===== src/rtl/wgt_shift_bank.sv =====
// Serial-load weight staging buffer: ROWS x K signed taps, one row per read.
// Optional second (active) bank enabled by defining WGT_DBUF_EN.
module wgt_shift_bank #(
  parameter  int DATA_W = 8,
  parameter  int K      = 3,
  parameter  int ROWS   = 3,
  localparam int N      = ROWS * K,
  localparam int CW     = $clog2(N + 1),
  localparam int RW     = (ROWS > 1) ? $clog2(ROWS) : 1
) (
  input  logic                     clk,
  input  logic                     rst_n,
  input  logic signed [DATA_W-1:0] wgt_in,
  input  logic                     wgt_valid,
  output logic                     wgt_ready,
  input  logic                     wgt_clear,
  input  logic                     wgt_swap,
  output logic [CW-1:0]            fill_cnt,
  output logic                     wgt_full,
  input  logic                     rd_en,
  input  logic [RW-1:0]            rd_row,
  output logic [K*DATA_W-1:0]      rd_data,
  output logic                     rd_valid
);

  localparam int IW = (N > 1) ? $clog2(N) : 1;
  localparam logic [CW-1:0] NFULL = CW'(N);

  logic [DATA_W-1:0]   ld_q [N];
  logic [DATA_W-1:0]   ld_d [N];
  logic [DATA_W-1:0]   act  [N];
  logic [CW-1:0]       fill_q, fill_d;
  logic [K*DATA_W-1:0] rd_data_q, rd_data_d;
  logic                rd_valid_q;
  logic [K*DATA_W-1:0] row_data;
  logic                accept;
  logic                swap_ok;
  logic                is_full_set;

  assign is_full_set = (fill_q == NFULL);
  assign wgt_ready   = !is_full_set && !wgt_clear;
  assign accept      = wgt_valid && wgt_ready;
  assign fill_cnt    = fill_q;

  always_comb begin
    ld_d = ld_q;
    if (accept) begin
      ld_d[0] = wgt_in;
      for (int i = 1; i < N; i++) begin
        ld_d[i] = ld_q[i-1];
      end
    end
  end

  always_ff @(posedge clk) begin
    if (!rst_n) begin
      for (int i = 0; i < N; i++) begin
        ld_q[i] <= '0;
      end
    end else begin
      ld_q <= ld_d;
    end
  end

  // Clear outranks swap; accept cannot coincide with either.
  always_comb begin
    fill_d = fill_q;
    if (wgt_clear) begin
      fill_d = '0;
    end else if (swap_ok) begin
      fill_d = '0;
    end else if (accept) begin
      fill_d = fill_q + CW'(1);
    end
  end

  always_ff @(posedge clk) begin
    if (!rst_n) begin
      fill_q <= '0;
    end else begin
      fill_q <= fill_d;
    end
  end

`ifdef WGT_DBUF_EN
  logic [DATA_W-1:0] act_q [N];
  logic              full_q;

  assign swap_ok  = wgt_swap && is_full_set && !wgt_clear;
  assign act      = act_q;
  assign wgt_full = full_q;

  always_ff @(posedge clk) begin
    if (!rst_n) begin
      for (int i = 0; i < N; i++) begin
        act_q[i] <= '0;
      end
      full_q <= 1'b0;
    end else if (swap_ok) begin
      act_q  <= ld_q;
      full_q <= 1'b1;
    end
  end
`else
  logic unused_swap;

  assign unused_swap = wgt_swap;
  assign swap_ok     = 1'b0;
  assign act         = ld_q;
  assign wgt_full    = is_full_set;
`endif

  always_comb begin
    row_data = '0;
    if (int'(rd_row) < ROWS) begin
      for (int t = 0; t < K; t++) begin
        row_data[t*DATA_W +: DATA_W] =
          act[IW'(int'(rd_row) * K + t)];
      end
    end
  end

  always_comb begin
    rd_data_d = rd_data_q;
    if (rd_en) begin
      rd_data_d = row_data;
    end
  end

  always_ff @(posedge clk) begin
    if (!rst_n) begin
      rd_data_q  <= '0;
      rd_valid_q <= 1'b0;
    end else begin
      rd_data_q  <= rd_data_d;
      rd_valid_q <= rd_en;
    end
  end

  assign rd_data  = rd_data_q;
  assign rd_valid = rd_valid_q;

endmodule


===== config.mk =====
export PLATFORM = ihp-sg13g2
export DESIGN_NAME = wgt_shift_bank
export DESIGN_NICKNAME = d
export VERILOG_FILES = /design/src/rtl/wgt_shift_bank.sv
export SDC_FILE = /design/constraint.sdc
export NUM_CORES = 1
export LEC_CHECK = 0
export BUFFER_PORTS_ARGS = -buffer_cell sg13g2_buf_2
export CAP_MARGIN = 30
export CORE_MARGIN = 22
export CORE_UTILIZATION = 59
export CTS_BUF_LIST = sg13g2_buf_16
export CTS_CLUSTER_SIZE = 5
export DETAILED_ROUTE_END_ITERATION = 6
export PLACE_DENSITY = 0.79
export SLEW_MARGIN = 20
export SYNTH_ARGS = -nofsm -noshare
export SYNTH_HDL_FRONTEND = slang
export SYNTH_SLANG_ARGS = --single-unit

===== constraint.sdc =====
create_clock -name clk -period 1.1 [get_ports clk]
set_input_delay 0.055 -clock clk [delete_from_list [all_inputs] [get_ports clk]]
set_output_delay 0.055 -clock clk [all_outputs]
set_load 0.02 [all_outputs]

==> impl_metrics.ini, run 1 <==
[synthesis]
yosys.area.top_type = dfrbpq_1
seq_area_frac_synth = 0.549
synth_top_area_share = 0.549
avgSynthCellArea_um2 = 21.8
ys_top_cells_by_area = dfrbpq_1 55%, mux2_1 19%, and2_1 8.4%
ys_ff_latch = 101
yosysWarningCount = 1
syn_inst = 414
synthDistinctLibCells = 29
synth_area_um2 = 9010

[die]
start_util = 0.604
taps = 0
die_w_um = 168
rows = 32
ios = 47
die_h_um = 168
core_um2 = 14900
die-area_um2 = 28100

[timing]
relSlewSlack = 0.892
max_freq_mhz = 962
drv_fanout = 1
worst_slew_pin_slew_ns = 0.270
finalSetupViolations = 0
fin_crit_ns = 1.04
hold_viol_final = 0
fin_skew_ns = 0.00453
setup_tns_ns = 0
slew_viol_final = 0
fin_crit_sh = 0.945
rsz0062_at_grt = no

[global_routing]
overflow = 0
grt_max_degree = 17
grt_pass1_wl_mm = 23.3
grt_pass1_vias = 3594
antenna_found_initial = 0
grt_usage = 0.0721

[layout]
final_nets = 614
layout.core_utilization = 0.733
diodes = 0
area_growth_pct = 21.4
layout_common_cells = 101 x dfrbpq_1, 101 x tiehi, 94 x mux2_1
drive_gt1_frac = 0.140

[worst_setup_path]
rr_worst_depth = 5
cp-start-kind = flop
cpLargestDelayFamily = buffers and inverters
max_stage_delay_ns = 0.20
crit_required_ns = 1.20
cp_slowest_cell = dfrbpq_1
path_class = reg -> reg
path_cells = and2_1 -> a21o_2 -> buf_2 -> buf_8 -> mux2_2
critPathMaxFanout = 8
critPathBufInv = 2
timing.critical_path.to_type = flop
path_depth = 5
critical_path_arrival_ns = 1.14

[route]
dr.max_layer_used = Metal4
drt_iter0_markers = 158
post_drt_wl_per_cell_um = 23.8
wl_metal2_mm = 7.70
metal4_length_um = 180
antenna_left = 0
via_per_inst = 5.43
drc = 0
wl_mm = 14.4
drt-pass1-iter-count = 4
wl_metal3_mm = 6.55
num_vias = 3293

[cts]
cts.repair.resized = 0
root_buffer = buf_16
cts_tree = done
cts_buffers = 17
cts_buffer_depth = 2
cts_hold_buf = 0
clock-sinks = 101
insertion_delay_ns = 0.21
cts_setup_buffers = 0
cts_htree_levels = 4
clk_pin_slew_ns = 0.03

[place]
post-dp-hpwl_mm = 11.0
portBuffers = 45
gp_congestion = 0.519

[status]
violations = fanout limit
status = complete, but fails checks

[hold_path]
hold_class = in -> reg
hold_depth = 3

[power_and_ir_drop]
pwr_density_cell_nw_per_um2 = 811
peakVddDrop_v = 0.0312
leakage_uw = 0.331

[flow_run]
maxCapViolations = 0
cell families (layout without fill, tap and decap cells):
group                     count (synthesis)  count (layout)  synth area share
and+or+nand+nor                         121             121             0.118
other                                     1             101          0.000806
xor gates and xnor gates                  2               2           0.00322
DFF                                     101             101             0.549
AOI/OAI and AO/OA                        55              55            0.0715
buffers and inverters                    39             132            0.0657
muxes                                    95              95             0.192
power by group:
part           internal, uW  switching, uW  total, uW
logic                   203            253        456
clock network          2260           1080       3340
registers              5050           21.6       5070
total                  7510           1350       8870
per-stage QoR:
stage	instance area [um^2]	power, uW	worst slack [ns]	hold WS (ns)	cells
finish	10900	8870	0.0600	0.0931	607
CTS	10900	8900	0.0513	0.0713	607
floorplan	9730	5460	0.0757	0.168	514
global placement	10100	5550	0.0660	0.292	579
global route	10900	9060	0.00126	0.0900	607
detailed placement	10100	5560	0.0594	0.300	579
synthesized netlist by cell type:
cell	n
nor2b_1	2
nand3b_1	1
buf_8	2
mux2_1	94
a22oi_1	1
xor2_1	2
nand2b_2	1
and2_1	83
o21ai_1	26
a21o_1	2
a221oi_1	23
nor3_1	1
tiehi	1
a21o_2	1
mux2_2	1
a21oi_2	1
or2_1	1
dfrbpq_1	101
nand3_1	2
buf_4	5
inv_1	5
nor2_2	1
buf_16	6
nand2b_1	1
buf_2	11
a21oi_1	1
buf_1	10
nand4_1	1
nor2_1	27
tightest hold or removal path, cell delays in order:
cell and delay, ns:
buf_2 0.08, o21ai_1 0.10, nor2_1 0.03
final timing paths:
kind                 end  slack [ns]         from
min          rd_data[17]        0.09        rd_en
max               act[7]        0.06  fill_cnt[3]
min reg2reg  rd_data[18]        0.31  rd_data[18]
max reg2reg       act[7]        0.06  fill_cnt[3]
sequential cells by signal, indices dropped and copies added (netlist names):
name and count:
act 72, rd_data 24, fill_cnt 4, rd_valid 1
routing by layer:
layer	vias up	GRT usage
Metal3	30	0.115
Metal4	0	0
Metal2	1462	0.181
Metal5	-	0
Metal1	1801	-
layout make-up:
type / instances / area, um^2
clock buffer: 17 / 771
clock inverter: 11 / 59.9
fill: 610 / 3990
inverter: 5 / 27.2
multi-input combinational: 273 / 3460
sequential: 101 / 4950
tie: 101 / 733
timing repair buffer: 99 / 933
No activity file was read; power rests on OpenSTA's default activity.
==> run 2, diff against run 1 <==
--- a/config.mk
+++ b/config.mk
@@ -7,8 +7,10 @@
 export LEC_CHECK = 0
 export BUFFER_PORTS_ARGS = -buffer_cell sg13g2_buf_2
 export CAP_MARGIN = 30
+export CELL_PAD_IN_SITES_DETAIL_PLACEMENT = 0
+export CELL_PAD_IN_SITES_GLOBAL_PLACEMENT = 2
 export CORE_MARGIN = 22
-export CORE_UTILIZATION = 59
+export CORE_UTILIZATION = 43
 export CTS_BUF_LIST = sg13g2_buf_16
 export CTS_CLUSTER_SIZE = 5
 export DETAILED_ROUTE_END_ITERATION = 6
==> impl_metrics.ini, run 2 (synthesis gave the netlist of run 1 again) <==
[timing]
drv_fanout = 1
fin_skew_ns = 0.00477
fin_ws_ns = 0.0915
fin_crit_sh = 0.917
worst_slew_pin_slew_ns = 0.267
hold_viol_final = 0
rsz0062_at_grt = no
fin_crit_ns = 1.01
slew_viol_final = 0
relSlewSlack = 0.894
max_freq_mhz = 992
setup_tns_ns = 0
finalSetupViolations = 0

[flow_run]
maxCapViolations = 0

[cts]
cts_buffer_depth = 2
cts.repair.resized = 0
cts_tree = done
cts_setup_buffers = 0
cts_buffers = 17
cts_htree_levels = 4
clock-sinks = 101
root_buffer = buf_16
insertion_delay_ns = 0.22
clk_pin_slew_ns = 0.03
cts_hold_buf = 0

[global_routing]
grt_pass1_vias = 3634
grt_max_degree = 17
grt_usage = 0.0582
antenna_found_initial = 0
overflow = 0
grt_pass1_wl_mm = 23.4

[route]
drt_iter0_markers = 146
drt-pass1-iter-count = 4
antenna_left = 0
metal4_length_um = 154
wl_metal2_mm = 7.16
via_per_inst = 5.21
num_vias = 3162
post_drt_wl_per_cell_um = 24.0
dr.max_layer_used = Metal4
drc = 0
wl_metal3_mm = 7.24
wl_mm = 14.6

[die]
die_h_um = 189
start_util = 0.434
ios = 47
die-area_um2 = 35600
taps = 0
die_w_um = 189
core_um2 = 20800
rows = 38

[worst_setup_path]
cp-start-kind = flop
crit-reg2reg-capture = act[9]
r2r_setup_slack_ns = 0.09
regToRegStartpoint = fill_cnt[0]
crit_required_ns = 1.20
rr_worst_depth = 4
path_class = reg -> reg
critical_path_arrival_ns = 1.11
critPathMaxFanout = 8
timing.critical_path.to_type = flop

[layout]
largest_reg_flops = 72
fillers = 1191
final_nets = 614
seqCellArea_um2 = 4950
multi_input_area_um2 = 3460
layout.core_utilization = 0.528
diodes = 0
drive_gt1_frac = 0.138
layout_common_cells = 101 x dfrbpq_1, 101 x tiehi, 94 x mux2_1
area_growth_pct = 21.8

[hold_path]
min_to = rd_data[19]
hold_class = in -> reg
worstHoldStart = rd_en
hold_depth = 3

[place]
gp_congestion = 0.517
post-dp-hpwl_mm = 11.3
portBuffers = 45
place_ws_ns = 0.0767

[power_and_ir_drop]
peakVddDrop_v = 0.0116
pwr_density_cell_nw_per_um2 = 810
leakage_uw = 0.671

[status]
violations = fanout limit
status = complete, but fails checks
## run 2: worst max-delay path by stage
stage,startpoint,endpoint,slack [ns],cells after the start
floorplan,fill_cnt[0],act[28],0.08,6
global placement,fill_cnt[0],act[49],0.1,4
detailed placement,fill_cnt[0],act[9],0.08,4
CTS,fill_cnt[0],act[9],0.08,4
global route,fill_cnt[0],act[9],0.02,4
finish,fill_cnt[0],act[9],0.09,4
## run 2: cell type report
type | instances | share of cell area
Clock buffer | 17 | 0.0703
Sequential cell | 101 | 0.451
Clock inverter | 11 | 0.00546
Timing Repair Buffer | 99 | 0.0882
Multi-Input combinational cell | 273 | 0.316
Tie cell | 101 | 0.0668
Inverter | 5 | 0.00248
## run 2: per-stage QoR
| stage | std cells | instance area [um^2] | hold WS, ns | power (uW) |
|---|---|---|---|---|
| after detailed placement | 579 | 10100 | 0.293 | 5580 |
| after global placement | 579 | 10100 | 0.290 | 5570 |
| final | 607 | 11000 | 0.0954 | 8880 |
| after global routing | 607 | 11000 | 0.0726 | 9130 |
| after floorplan | 514 | 9730 | 0.168 | 5460 |
| after CTS | 607 | 11000 | 0.0715 | 8960 |
## run 2: power breakdown
part	switching, uW	total, uW	internal (uW)
logic	250	458	208
registers	20.5	5070	5050
clock network	1090	3350	2260
total	1360	8880	7520
## run 2: metal layers
| metal | track usage | vias to the layer above |
|---|---|---|
| Metal3 | 0.103 | 15 |
| Metal1 | - | 1809 |
| Metal4 | 0 | 0 |
| Metal2 | 0.132 | 1338 |
| Metal5 | 0 | - |
## run 2: worst max-delay path, stage by stage, from the launching register on
cell and delay, ns:
dfrbpq_1 0.17, and2_1 0.13, a21o_2 0.21, buf_2 0.19, mux2_1 0.19
==> run 3, diff against run 2 <==
--- a/config.mk
+++ b/config.mk
@@ -5,16 +5,17 @@
 export SDC_FILE = /design/constraint.sdc
 export NUM_CORES = 1
 export LEC_CHECK = 0
+export ABC_AREA = 1
 export BUFFER_PORTS_ARGS = -buffer_cell sg13g2_buf_2
 export CAP_MARGIN = 30
 export CELL_PAD_IN_SITES_DETAIL_PLACEMENT = 0
 export CELL_PAD_IN_SITES_GLOBAL_PLACEMENT = 2
 export CORE_MARGIN = 22
-export CORE_UTILIZATION = 43
+export CORE_UTILIZATION = 39
 export CTS_BUF_LIST = sg13g2_buf_16
 export CTS_CLUSTER_SIZE = 5
 export DETAILED_ROUTE_END_ITERATION = 6
-export PLACE_DENSITY = 0.79
+export PLACE_DENSITY = 0.78
 export SLEW_MARGIN = 20
 export SYNTH_ARGS = -nofsm -noshare
 export SYNTH_HDL_FRONTEND = slang
==> impl_metrics.ini, run 3 <==
[cts]
cts_htree_levels = 4
cts_tree = done
clock-sinks = 101
clk_pin_slew_ns = 0.03
root_buffer = buf_16
cts_hold_buf = 0
insertion_delay_ns = 0.22
cts_buffer_depth = 2
cts_buffers = 17

[timing]
fin_ws_ns = 0.0758
finalSetupViolations = 0
fin_crit_sh = 0.931
hold_viol_final = 0
fin_skew_ns = 0.00506
relSlewSlack = 0.913
drv_fanout = 1
setup_tns_ns = 0
fin_crit_ns = 1.02
worst_slew_pin_slew_ns = 0.219
slew_viol_final = 0
rsz0062_at_grt = no
max_freq_mhz = 976

[layout]
drive_gt1_frac = 0.196
final_common_cell = tiehi
finalInstanceArea_um2 = 12500
final_nets = 927
largest_reg_flops = 72
seqCellArea_um2 = 4950
diodes = 0
area_growth_pct = 21.0
fillers = 1544
multi_input_area_um2 = 4140
layout_common_cells = 101 x tiehi, 99 x dfrbpq_1, 98 x inv_1
layout.cells.non_filler = 920

[place]
place_ws_ns = 0.0432
placed_area_um2 = 11700
post-dp-hpwl_mm = 15.3
portBuffers = 45
dp_cells = 891
gp_congestion = 0.484

[power_and_ir_drop]
clockPowerShare = 0.353
pwr_density_cell_nw_per_um2 = 763
peakVddDrop_v = 0.0185
leakage_uw = 0.901
p_comb_frac = 0.096
swShare = 0.176
p_switching_uw = 1690
internal_power_uw = 7890
seqPwrFrac = 0.551

[worst_setup_path]
critical_path_arrival_ns = 1.13
cp-start-kind = flop
crit_required_ns = 1.20
path_cells = inv_2 -> nor2_2 -> nand2_2 -> nand3_1 -> buf_4 -> buf_1 -> nand2_2 -> nor2b_2
critPathMaxFanout = 6
max_stage_delay_ns = 0.20
path_common_cell = nand2_2
timing.critical_path.to_type = flop
path_class = reg -> reg
cp_slowest_cell = dfrbpq_2

[status]
violations = fanout limit
status = complete, but fails checks

[synthesis]
synth_top_area_share = 0.477
syn_inst = 702
ys_top_cells_by_area = dfrbpq_1 48%, nand4_1 7.8%, nand2_1 6.6%
yosys_most_used_dff = dfrbpq_1
synth_most_common_cell = dfrbpq_1
synthDistinctLibCells = 21
yosys.area.top_type = dfrbpq_1
synth_area_um2 = 10400
yosysWarningCount = 1
ys_ff_latch = 101
synth_commonest_cells = 101 x dfrbpq_1, 94 x nand2_1, 87 x inv_1
seq_area_frac_synth = 0.477
avgSynthCellArea_um2 = 14.8

[global_routing]
grt_pass1_wl_mm = 31.3
grt_pass1_vias = 4966
antenna_found_initial = 0
grt_usage = 0.0643
grt_max_degree = 17
overflow = 0

[die]
rows = 42
die_w_um = 207
taps = 0
core_um2 = 25800
start_util = 0.401
die_h_um = 207
ios = 47
die-area_um2 = 42900

[route]
drt-pass1-iter-count = 4
num_vias = 4721
drc = 0
drt_iter0_markers = 178
wl_mm = 19.6
post_drt_wl_per_cell_um = 21.4
via_per_inst = 5.13
antenna_left = 0

[flow_run]
maxCapViolations = 0

[hold_path]
hold_class = in -> reg
[run 3: changes by cell type after synthesis, sizes merged, moves of 19 or more]
cell | before | now
nand4 | 1 | 74
a221oi | 23 | 0
nand2 | 0 | 156
buf | 34 | 53
nor2b | 2 | 75
mux2 | 95 | 0
nor2 | 28 | 73
and2 | 83 | 0
o21ai | 26 | 52
inv | 5 | 91
[run 3: what timing repair did]
item,4_1_cts,5_1_grt
setup buffers,0,1
endpoints found under the setup margin,0,36
gates resized for setup,0,7
[run 3: final timing paths]
check	startpoint	endpoint	slack, ns	cells past startpoint
setup / recovery	fill_cnt[0]	act[54]	0.08	8
hold / removal	rd_en	rd_valid	0.08	3
hold reg to reg	rd_data[20]	rd_data[20]	0.33	2
setup reg to reg	fill_cnt[0]	act[54]	0.08	8
[run 3: cell families after synthesis]
family	share of synthesized area
simple gates	0.348
buf+inv	0.123
flops	0.477
other cells	0.000700
compound gates	0.0507
[run 3: per-stage QoR]
stage | power (uW) | hold slack, ns | utilization
global placement | 6230 | 0.299 | 0.452
finish | 9580 | 0.0787 | 0.486
detailed placement | 6240 | 0.299 | 0.452
floorplan | 6000 | 0.168 | -
global route | 9920 | 0.0774 | 0.486
CTS | 9670 | 0.0533 | 0.485
[run 3: area by class of cell]
class                      instances  share of cell area
sequential                       101               0.395
multi-input combinational        456               0.330
timing repair buffer             143               0.111
clock buffer                      17              0.0615
tie                              101              0.0584
inverter                          91              0.0403
clock inverter                    11             0.00477
[run 3: worst max-delay path, delay by kind of cell (launching register included)]
kind,cells,cell delay (ns)
AND/OR/NAND/NOR,5,0.38
buffers and inverters,3,0.33
flip-flops,1,0.20
[run 3: metal layers]
metal,up-vias,GRT usage,wire length [um],part of all wire
Metal2,2032,0.159,10700,0.54
Metal5,-,0,0,0
Metal3,54,0.104,8630,0.44
Metal4,0,0.000729,359,0.018
Metal1,2635,-,-,-
[run 3: power groups by stage]
stage,Sequential [uW],Clock [uW],Combinational [uW]
final,5280,3380,923
after CTS,5280,3460,928
after detailed placement,5320,0,923
after global routing,5290,3590,1040
after floorplan,5340,0,665
after global placement,5310,0,918
